$ cat src/rtl/odd_parity_serial_tx.sv
// odd_parity_serial_tx: serialises a captured nibble as a 7-bit frame
// (start 0, A, B, C, D, odd parity, stop 1). Each bit is held for BIT_CYCLES clocks.
module odd_parity_serial_tx #(
    parameter int unsigned BIT_CYCLES = 4
) (
    input  logic CLK,
    input  logic RST,
    input  logic A,
    input  logic B,
    input  logic C,
    input  logic D,
    input  logic LOAD,
    input  logic FORCE_ERR,
    output logic READY,
    output logic TX,
    output logic BUSY,
    output logic DONE
);

    // Last value of the per-bit cycle counter before moving to the next bit.
    localparam logic [7:0] LastCnt = 8'(BIT_CYCLES - 1);

    typedef enum logic [2:0] {
        StIdle,
        StStart,
        StData,
        StParity,
        StStop
    } state_e;

    state_e     state_q;
    logic [7:0] cnt_q;
    logic [1:0] idx_q;
    logic [3:0] data_q;   // {D, C, B, A}
    logic       par_q;    // parity bit as it will appear on the line
    logic       tx_q;
    logic       ready_q;
    logic       done_q;

    logic       bit_end;
    logic [1:0] idx_nxt;

    // Bit boundary and next data index.
    assign bit_end = (cnt_q == LastCnt);
    assign idx_nxt = idx_q + 2'd1;

    // Frame sequencer; all outputs come straight from registers.
    always_ff @(posedge CLK) begin
        if (RST) begin
            state_q <= StIdle;
            cnt_q   <= 8'd0;
            idx_q   <= 2'd0;
            data_q  <= 4'd0;
            par_q   <= 1'b0;
            tx_q    <= 1'b1;
            ready_q <= 1'b1;
            done_q  <= 1'b0;
        end else begin
            done_q <= 1'b0;
            unique case (state_q)
                StIdle: begin
                    tx_q <= 1'b1;
                    if (LOAD) begin
                        state_q <= StStart;
                        data_q  <= {D, C, B, A};
                        par_q   <= ~(A ^ B ^ C ^ D) ^ FORCE_ERR;
                        cnt_q   <= 8'd0;
                        idx_q   <= 2'd0;
                        tx_q    <= 1'b0;
                        ready_q <= 1'b0;
                    end
                end
                StStart: begin
                    if (bit_end) begin
                        cnt_q   <= 8'd0;
                        idx_q   <= 2'd0;
                        state_q <= StData;
                        tx_q    <= data_q[0];
                    end else begin
                        cnt_q <= cnt_q + 8'd1;
                    end
                end
                StData: begin
                    if (bit_end) begin
                        cnt_q <= 8'd0;
                        if (idx_q == 2'd3) begin
                            idx_q   <= 2'd0;
                            state_q <= StParity;
                            tx_q    <= par_q;
                        end else begin
                            idx_q <= idx_nxt;
                            tx_q  <= data_q[idx_nxt];
                        end
                    end else begin
                        cnt_q <= cnt_q + 8'd1;
                    end
                end
                StParity: begin
                    if (bit_end) begin
                        cnt_q   <= 8'd0;
                        state_q <= StStop;
                        tx_q    <= 1'b1;
                    end else begin
                        cnt_q <= cnt_q + 8'd1;
                    end
                end
                StStop: begin
                    if (bit_end) begin
                        cnt_q   <= 8'd0;
                        state_q <= StIdle;
                        tx_q    <= 1'b1;
                        ready_q <= 1'b1;
                        done_q  <= 1'b1;
                    end else begin
                        cnt_q <= cnt_q + 8'd1;
                    end
                end
                default: begin
                    state_q <= StIdle;
                    cnt_q   <= 8'd0;
                    idx_q   <= 2'd0;
                    tx_q    <= 1'b1;
                    ready_q <= 1'b1;
                end
            endcase
        end
    end

    assign READY = ready_q;
    assign BUSY  = ~ready_q;
    assign TX    = tx_q;
    assign DONE  = done_q;

endmodule

$ cat config.mk
export PLATFORM = asap7
export DESIGN_NAME = odd_parity_serial_tx
export DESIGN_NICKNAME = d
export VERILOG_FILES = /design/src/rtl/odd_parity_serial_tx.sv
export SDC_FILE = /design/constraint.sdc
export NUM_CORES = 1
export LEC_CHECK = 0
export BUFFER_PORTS_ARGS = -buffer_cell BUFx2_ASAP7_75t_R
export CAP_MARGIN = 20
export CORE_MARGIN = 1.5
export CORE_UTILIZATION = 45
export CORNER = TC
export DETAILED_ROUTE_END_ITERATION = 12
export PLACE_DENSITY = 0.65
export SLEW_MARGIN = 20
export SYNTH_ARGS = -nofsm -noshare
export SYNTH_HDL_FRONTEND = slang
export SYNTH_SLANG_ARGS = --single-unit
$ cat constraint.sdc
# times in ps, capacitances in fF
create_clock -name CLK -period 430 [get_ports CLK]
set_input_delay 64.5 -clock CLK [delete_from_list [all_inputs] [get_ports CLK]]
set_output_delay 64.5 -clock CLK [all_outputs]
set_load 1 [all_outputs]
$ cat asap7_excerpts/config.mk
# From asap7/config.mk (excerpt)
# The design's config.mk overrides what is set with ?=.
export DONT_USE_CELLS          = *x1p*_ASAP7* *xp*_ASAP7*
export DONT_USE_CELLS          += SDF* ICG*
export IO_PLACER_H             ?= M4
export IO_PLACER_V             ?= M5
export PLACE_DENSITY ?= 0.60
export MIN_ROUTING_LAYER       ?= M2
export MIN_CLK_ROUTING_LAYER   ?= M4
export MAX_ROUTING_LAYER       ?= M7
$ cat asap7_excerpts/tech.lef
# From asap7/lef/asap7_tech_1x_201209.lef (excerpt)
LAYER M1
  TYPE ROUTING ;
  DIRECTION VERTICAL ;
  PITCH 0.036 ;
  WIDTH 0.018 ;
END M1
LAYER M2
  TYPE ROUTING ;
  DIRECTION HORIZONTAL ;
  WIDTH 0.018 ;
  PITCH 0.045 0.036 ;
END M2
LAYER M3
  TYPE ROUTING ;
  DIRECTION VERTICAL ;
  PITCH 0.036 ;
  WIDTH 0.018 ;
END M3
LAYER M4
  TYPE ROUTING ;
  DIRECTION HORIZONTAL ;
  PITCH 0.048 ;
  WIDTH 0.024 ;
END M4
LAYER M5
  TYPE ROUTING ;
  DIRECTION VERTICAL ;
  PITCH 0.048 ;
  WIDTH 0.024 ;
END M5
LAYER M6
  TYPE ROUTING ;
  DIRECTION HORIZONTAL ;
  PITCH 0.064 ;
  WIDTH 0.032 ;
END M6
LAYER M7
  TYPE ROUTING ;
  DIRECTION VERTICAL ;
  PITCH 0.064 ;
  WIDTH 0.032 ;
  TYPE ROUTING ;
  DIRECTION VERTICAL ;
END M7
# From asap7/lef/asap7sc7p5t_28_R_1x_220121a.lef (excerpt)
SITE asap7sc7p5t
  CLASS CORE ;
  SIZE 0.054 BY 0.270 ;
END asap7sc7p5t
$ cat asap7_excerpts/setRC.tcl
# From asap7/setRC.tcl (excerpt)
# Resistance in kohm and capacitance in fF, per um of wire. Final timing uses extracted values instead.
set_layer_rc -layer M2 -resistance 4.62311E-02 -capacitance 1.84542E-01
set_layer_rc -layer M3 -resistance 3.63251E-02 -capacitance 1.53955E-01
set_layer_rc -layer M4 -resistance 2.03083E-02 -capacitance 1.89434E-01
set_layer_rc -layer M5 -resistance 1.93005E-02 -capacitance 1.71593E-01
set_layer_rc -layer M6 -resistance 1.18619E-02 -capacitance 1.76146E-01
set_layer_rc -layer M7 -resistance 1.25311E-02 -capacitance 1.47030E-01
set_wire_rc -signal -resistance 3.23151E-02 -capacitance 1.73323E-01
set_wire_rc -clock -resistance 5.13971E-02 -capacitance 1.44549E-01
$ cat asap7_excerpts/cells.lib
/* Excerpt of the cell library that the flow read, with its values unchanged. It holds, for a
   selection of cell families, the type with the most total area after synthesis. Some cells of the
   worst setup path after synthesis are included. Some of that path's arcs have their delay table,
   with only the index points near the path's slews and loads. The other tables are samples, cut to
   their first index points. Units and nominal conditions, the same in each file, are given once.
   Other cells, attributes and tables are omitted. */
/* asap7/lib/NLDM/asap7sc7p5t_INVBUF_RVT_TT_nldm_220122.lib.gz */
library (asap7sc7p5t_INVBUF_RVT_TT_nldm_211120) {
  delay_model : table_lookup;
  capacitive_load_unit (1,ff);
  leakage_power_unit : "1pW";
  time_unit : "1ps";
  voltage_unit : "1V";
  input_threshold_pct_fall : 50;
  input_threshold_pct_rise : 50;
  nom_temperature : 25;
  nom_voltage : 0.7;
  output_threshold_pct_fall : 50;
  output_threshold_pct_rise : 50;
  slew_lower_threshold_pct_fall : 10;
  slew_lower_threshold_pct_rise : 10;
  slew_upper_threshold_pct_fall : 90;
  slew_upper_threshold_pct_rise : 90;
  operating_conditions (PVT_0P7V_25C) {
    process : 1;
    temperature : 25;
    voltage : 0.7;
  }
  lu_table_template (delay_template_7x7_x1) {
    variable_1 : input_net_transition;
    variable_2 : total_output_net_capacitance;
  }
  cell (BUFx6f_ASAP7_75t_R) {
    area : 0.1458;
    pin (Y) {
      direction : output;
      function : "A";
      timing () {
        related_pin : "A";
        timing_sense : positive_unate;
        timing_type : combinational;
        cell_rise (delay_template_7x7_x1) {
          index_1 ("5, 10, 20");
          index_2 ("2.88, 5.76");
          values ( \
            "14.6889, 17.1104", \
            "16.4199, 18.8364", \
            "19.7255, 22.1322" \
          );
        }
      }
    }
    pin (A) {
      direction : input;
      capacitance : 1.20287;
    }
  }
}
/* asap7/lib/NLDM/asap7sc7p5t_OA_RVT_TT_nldm_211120.lib.gz */
library (asap7sc7p5t_OA_RVT_TT_nldm_211120) {
  lu_table_template (delay_template_7x7_x1) {
    variable_1 : input_net_transition;
    variable_2 : total_output_net_capacitance;
  }
  cell (OA211x2_ASAP7_75t_R) {
    area : 0.11664;
    pin (Y) {
      direction : output;
      function : "(A1 * B * C) + (A2 * B * C)";
      timing () {
        related_pin : "A1";
        timing_sense : positive_unate;
        timing_type : combinational;
        cell_rise (delay_template_7x7_x1) {
          index_1 ("20, 40");
          index_2 ("1.44, 2.88, 5.76");
          values ( \
            "30.5091, 34.6449, 41.5378", \
            "36.2462, 40.3988, 47.3054" \
          );
        }
      }
    }
    pin (A1) {
      direction : input;
      capacitance : 0.488092;
    }
    pin (A2) {
      direction : input;
      capacitance : 0.516908;
    }
    pin (B) {
      direction : input;
      capacitance : 0.393812;
    }
    pin (C) {
      direction : input;
      capacitance : 0.404454;
    }
  }
}
/* asap7/lib/NLDM/asap7sc7p5t_SEQ_RVT_TT_nldm_220123.lib */
library (asap7sc7p5t_SEQ_RVT_TT_nldm_220123) {
  lu_table_template (delay_template_7x7) {
    variable_1 : input_net_transition;
    variable_2 : total_output_net_capacitance;
  }
  power_lut_template (passive_power_template_7x1) {
    variable_1 : input_transition_time;
  }
  cell (DFFHQNx1_ASAP7_75t_R) {
    area : 0.2916;
    leakage_power () {
      value : 229.737;
    }
    pin (QN) {
      direction : output;
      function : "IQN";
      timing () {
        related_pin : "CLK";
        timing_sense : non_unate;
        timing_type : rising_edge;
        cell_rise (delay_template_7x7) {
          index_1 ("5, 10, 20");
          index_2 ("2.88, 5.76");
          values ( \
            "59.6949, 73.0025", \
            "61.4278, 74.7336", \
            "64.6866, 77.9935" \
          );
        }
      }
    }
    pin (CLK) {
      direction : input;
      capacitance : 0.474736;
      internal_power () {
        when : "(!D * !QN)";
        fall_power (passive_power_template_7x1) {
          index_1 ("5, 10, 20");
          values ( \
            "0.573837, 0.570405, 0.564506" \
          );
        }
      }
    }
    pin (D) {
      direction : input;
      capacitance : 0.558822;
    }
    ff (IQN,IQNN) {
      clocked_on : "CLK";
      next_state : "!D";
    }
  }
}
/* asap7/lib/NLDM/asap7sc7p5t_SIMPLE_RVT_TT_nldm_211120.lib.gz */
library (asap7sc7p5t_SIMPLE_RVT_TT_nldm_211120) {
  lu_table_template (delay_template_7x7_x1) {
    variable_1 : input_net_transition;
    variable_2 : total_output_net_capacitance;
  }
  power_lut_template (power_template_7x7_x1) {
    variable_1 : input_transition_time;
    variable_2 : total_output_net_capacitance;
  }
  cell (AND4x2_ASAP7_75t_R) {
    area : 0.11664;
    pin (Y) {
      direction : output;
      function : "(A * B * C * D)";
      timing () {
        related_pin : "C";
        timing_sense : positive_unate;
        timing_type : combinational;
        cell_rise (delay_template_7x7_x1) {
          index_1 ("10, 20, 40");
          index_2 ("1.44, 2.88, 5.76");
          values ( \
            "36.4583, 41.1861, 48.8631", \
            "38.2882, 43.0265, 50.7215", \
            "41.8059, 46.535, 54.1687" \
          );
        }
      }
    }
    pin (A) {
      direction : input;
      capacitance : 0.594102;
    }
    pin (B) {
      direction : input;
      capacitance : 0.551155;
    }
    pin (C) {
      direction : input;
      capacitance : 0.548683;
    }
    pin (D) {
      direction : input;
      capacitance : 0.565816;
    }
  }
  cell (NAND2x1_ASAP7_75t_R) {
    area : 0.08748;
    leakage_power () {
      value : 91.2355;
    }
    pin (Y) {
      direction : output;
      function : "(!A) + (!B)";
      internal_power () {
        related_pin : "B";
        rise_power (power_template_7x7_x1) {
          index_1 ("5, 10, 20");
          index_2 ("0.72, 1.44, 2.88");
          values ( \
            "0.193895, 0.201608, 0.207855", \
            "0.186267, 0.19231, 0.1993", \
            "0.178721, 0.183319, 0.190284" \
          );
        }
      }
    }
    pin (A) {
      direction : input;
      capacitance : 0.990183;
    }
    pin (B) {
      direction : input;
      capacitance : 0.990331;
    }
  }
  cell (XNOR2x2_ASAP7_75t_R) {
    area : 0.16038;
    leakage_power () {
      value : 236.537;
    }
    pin (Y) {
      direction : output;
      function : "(A * B) + (!A * !B)";
    }
    pin (A) {
      direction : input;
      capacitance : 0.972655;
    }
    pin (B) {
      direction : input;
      capacitance : 0.940348;
    }
  }
}
# Yosys cells after proc, flatten, opt, wreduce, memory -nomap -nowiden
# Index checks and enable logic that the tools add are counted.
# word_totals
in_bits	8
out_inout_bits	4
register_bits	21
wordCells	69
# classes
n_mux	26
add_sub_neg	2
n_reduce_logical	10
order_cmp	1
bitwise_logic	9
eq_ne	13
# op_table
cell	n
$mux W3	6
$mux W8	2
$pmux W8 S2	1
$pmux W3 S5	1
$ne A2 B2 Y1 const B	6
$add A8 B1 Y8 const B	1
$eq A8 B2 Y1 const B	1
$mux W1	8
$mux W2	4
$pmux W2 S4	1
$eq A3 B2 Y1 const B	2
$reduce_and A3 Y1	2
$reduce_and A6 Y1	1
$not A1 Y1	5
$pmux W1 S4	1
$reduce_and A4 Y1	1
$reduce_or A2 Y1	2
$reduce_or A4 Y1	1
$xor A1 B1 Y1	4
$eq A3 B1 Y1 const B	1
$eq A3 B3 Y1 const B	1
$logic_not A3 Y1	1
$lt A2 B3 Y1 const B	1
$pmux W1 S3	1
6 further kinds	6

# Depth between registers and ports, before layout
# depth
depth_word	6
ltp_mapped	7
depth_no_buf	5

# Worst setup path after synthesis
# Ideal clock, no wire load.
# synth_path
kind	register -> register
from	reg cnt_q[2]
to	reg state_q[2]
setup_time_ps	17.5
n_path_buf	1
t_arrival_ps	236.4
path_slack_ps	176.1
path_stages_with_launch	7
required_time_ps	412.5
synth_period_minus_slack_ps	253.9
path_cell_list	DFFHQNx1 AND4x1 AND4x2 OA211x2 BUFx6f AND4x1 OA21x2
# synth_via
elab_chain_len	3
word_cells_on_any_way	6
cone_classes	eq/ne (5); reduce/logical (1)
# synth_rtl
element	line_no	text
start, declared	32	logic [7:0] cnt_q;
start signal, assigned	80	cnt_q <= cnt_q + 8'd1;
start signal, assigned	95	cnt_q <= cnt_q + 8'd1;
start signal, assigned	104	cnt_q <= cnt_q + 8'd1;
$eq A8 B2 Y1 *	44	assign bit_end = (cnt_q == LastCnt);
$ne A2 B2 Y1 (no source line)	-	
$reduce_and A6 Y1 (no source line) *	-	
end signal, assigned	50	state_q <= StIdle;
end signal, assigned	64	state_q <= StStart;
end signal, assigned	77	state_q <= StData;
end, declared	31	state_e state_q;
# Every way passes the cells marked *; elsewhere a longest branch is shown, timed or not.
# A chain may end at the register's enable or synchronous reset.

# Worst setup path in the final report
# layout_path
from	reg state_q[2]
to	reg cnt_q[7]
# layout_via
elab_chain_len	3
word_cells_on_any_way	8
cone_classes	eq/ne (5); mux (1); reduce/logical (2)
# layout_rtl
element	line_no	text
$eq A3 B3 Y1 (tied with other cells)	60	unique case (state_q)
$reduce_or A4 Y1 (no source line)	-	
$pmux W8 S2	60	
# Several ways; a longest one is shown, not always the timed one.

# Cells and area after synthesis, for the excerpt's cell types
# synth_cell_usage
cell	n	area_um2
DFFHQNx1	21	6.124
NAND2x1	12	1.050
XNOR2x2	6	0.962
OA211x2	7	0.816
BUFx6f	3	0.437
AND4x2	2	0.233
other types (22)	73	6.940
total	124	16.563

# Cell delays on the worst setup path before layout
# Ideal clock, no wire load.
# synth_launch
kind	register -> register
launch_clk_at_ps	0.0
# synth_path_arcs
cell	arc	edge_in_out	input_transition_ps	fanout	load_cap_fF	cell_delay_ps
DFFHQNx1	CLK->QN	rise->rise	0.0	4	3.09	58.9
AND4x1	A->Y	rise->rise	38.9	1	0.55	34.1
AND4x2	C->Y	rise->rise	13.7	6	3.12	42.5
OA211x2	A1->Y	rise->rise	24.5	1	1.20	31.1
BUFx6f	A->Y	rise->rise	13.4	6	4.72	19.1
AND4x1	D->Y	rise->rise	11.3	1	0.58	29.9
OA21x2	A2->Y	rise->rise	13.5	1	0.56	20.8
# synth_path_end
t_arrival_ps	236.4
required_time_ps	412.5
path_slack_ps	176.1

==> metrics.csv <==
metric;value;unit
yosysWarningCount;1;
insertion_delay;48;ps
postSynthCellCount;124;
p_leak;15.23;nW
drt_iter0_drc;30;
gr-total-overflow;0;
power_density;12420;nW/µm²
cp_num_buf_inv;0;
path_depth;5;
drv_cap;0;
dp.cells;174;
io_pins;12;
clockBufferDepth;2;
finalMaxSlewViolations;0;
synth_common_cells;DFFHQNx1, INVx1, NAND2x1, AND2x2, NOR2x1;
via_per_inst;5.966;
nets;143;
critical-path-top-delay-family;simple AND/OR/NAND/NOR gates;
synth_nets;132;
worst_setup_path_start_kind;register;
multi_input_area;9.215;µm²
drc;0;
hold_viol;0;
h-tree-depth;1;
grt_max_degree;14;
cts_hold_buf;0;
synth_area_leader_cell;DFFHQNx1;
worstPathCellList;AND3x2 -> AO21x1 -> OR4x2 -> XOR2x2 -> AND2x2;
post-route-period-util;66.66;%
fill_cells;185;
num_rows;22;
fmax;3.488;GHz
dpl.hpwl;195;µm
wl_per_cell;1.444;µm
synth_compound_area_share;16.37;%
grt_pass1_wl;428;µm
synthAdderAreaFrac;0;%
min_path_cells;2;
r2r-start;state_q[2]$_SDFFE_PP0P_;
cts_made_buffers;3;
max_stage_delay;95;ps
cp-end-kind;register;
crit_slowest_cell;DFFHQNx1;
synth_xor_area_share;10.65;%
yosysMostFrequentCell;DFFHQNx1;
die_h;9.066;µm
rsz0062_at_grt;no;
grt_usage;4.168;%
critPathCapture;cnt_q[7]$_SDFFE_PP0P_;
fin_skew;4.482;ps
dp_worst_setup_slack;147.9;ps
ant_nets;0;
ys_types;28;
synth-seq-cells;21;
gp_congestion;0.4750;
min_path_type;input port to register;
min_period;286.7;ps
reg2reg_to;cnt_q[7]$_SDFFE_PP0P_;
ctsResizeCount;0;
path_max_fanout;12;
antennaDiodeCount;0;
setup_slack;143.3;ps
async_reset_ff_share;0;%
synth-seq-area-share;36.97;%
via_count;1062;
setup_viol;0;
initial_core_util;46.10;%
synth_comb_area_leader;simple AND/OR/NAND/NOR gates;
cts_setup_buffers;0;
seqCellArea;6.124;µm²
synthTopCellsByArea;DFFHQNx1, NAND2x1, XNOR2x2;
ir_drop;3.553;mV
ff2ff_setup_slack;143;ps
first_pass_iters;2;
grt_pass1_vias;1006;
synth-simple-area-share;28.61;%
drive_gt1_share;40.30;%
area_growth;10.91;%
arrival;324;ps
setup_tns;0;ps
die_w;9.066;µm
status;completed;
cts_tree;built;
critPathKind;register to register;
reg2regPathDepth;5;
cts.sinks;21;
routed_wl;257;µm
worstPathRequired;467;ps
slew_headroom;69.69;%
die-area;82.19;µm²
syn_avg_cell_area;0.1336;µm²
synth_top_area_share;36.97;%
total_power;0.2281;mW
fp.coreArea;35.93;µm²
worstMarginPinSlew;96.99;ps
path_clk_slew;38;ps
startpoint;state_q[2]$_SDFFE_PP0P_;
synth_area;16.56;µm²
clockRootBuffer;BUFx2;
synth_flop_cell;DFFHQNx1;
fin_cells;178;
port_buffers;11;
[worst min-delay path by stage]
| stage | slack, ps | end | startpoint |
|---|---|---|---|
| 2_1_floorplan | 67 | cnt_q[3]$_SDFFE_PP0P_ | cnt_q[3]$_SDFFE_PP0P_ |
| 3_3_place_gp | 69 | TX$_SDFFE_PP1P_ | TX$_SDFFE_PP1P_ |
| 3_5_place_dp | 69 | TX$_SDFFE_PP1P_ | TX$_SDFFE_PP1P_ |
| 4_1_cts | 42 | data_q[1]$_SDFFE_PP0P_ | B |
| 5_1_grt | 40 | data_q[1]$_SDFFE_PP0P_ | B |
| 6_report | 44 | data_q[1]$_SDFFE_PP0P_ | B |
[metal layers]
layer	track usage (%)	routed length [µm]	vias up
M7	0	0	-
M6	0	0	0
M5	1.282	8	0
M4	2.312	23	9
M3	7.431	109	41
M2	9.426	115	571
M1	-	-	441
[state kept, by name, indices dropped and copies added, names as in the netlist]
signal   flops
idx_q        2
DONE         1
par_q        1
state_q      3
data_q       4
TX           1
READY        1
cnt_q        8
[final cells by class]
| class | instances | area share, % |
|---|---|---|
| Multi-Input combinational cell | 86 | 50.16 |
| Sequential cell | 21 | 33.33 |
| Tap cell | 44 | 6.984 |
| Timing Repair Buffer | 11 | 4.365 |
| Inverter | 12 | 2.857 |
| Clock buffer | 4 | 2.302 |
[report_power, final]
group	switching [mW]	total [mW]	internal, mW
Sequential	0.0145	0.0916	0.0771
Combinational	0.0479	0.101	0.0534
Clock	0.0182	0.0351	0.0169
Total	0.0806	0.228	0.148
[per-stage QoR]
step / hold slack [ps] / util, % / cell area (µm²)
after floorplan: 67.46 / - / 16.56
after global placement: 69.03 / 49.96 / 17.95
after detailed placement: 69.44 / 49.96 / 17.95
after CTS: 41.88 / 51.14 / 18.37
after global routing: 40.33 / 51.14 / 18.37
final: 43.67 / 51.14 / 18.37
[placed cells by master, fill, tap and decap left out]
master | Yosys | layout
NOR3x1 | 1 | 1
BUFx10 | 0 | 1
INVx1 | 12 | 12
OR4x2 | 1 | 1
AND3x2 | 1 | 1
OR2x4 | 1 | 1
AND3x1 | 7 | 7
OA21x2 | 6 | 6
NAND2x1 | 12 | 12
OA211x2 | 7 | 7
AND4x2 | 2 | 2
DFFHQNx1 | 21 | 21
OAI21x1 | 2 | 2
NAND2x2 | 1 | 1
OR3x1 | 3 | 3
AO21x1 | 6 | 6
OA33x2 | 1 | 1
AND4x1 | 2 | 2
XOR2x2 | 5 | 5
AND5x1 | 2 | 2
AO221x1 | 1 | 1
AOI21x1 | 2 | 2
XNOR2x2 | 6 | 6
NOR2x1 | 8 | 8
OR4x1 | 1 | 1
BUFx2 | 0 | 14
AND2x2 | 8 | 8
[cell families (layout without fill, tap and decap cells)]
kind of cell / count (synthesis) / in the layout
simple gates: 50 / 50
compound gates: 25 / 25
xor+xnor: 11 / 11
buf+inv: 17 / 27
flops: 21 / 21
No activity file was read; power rests on OpenSTA's default activity.
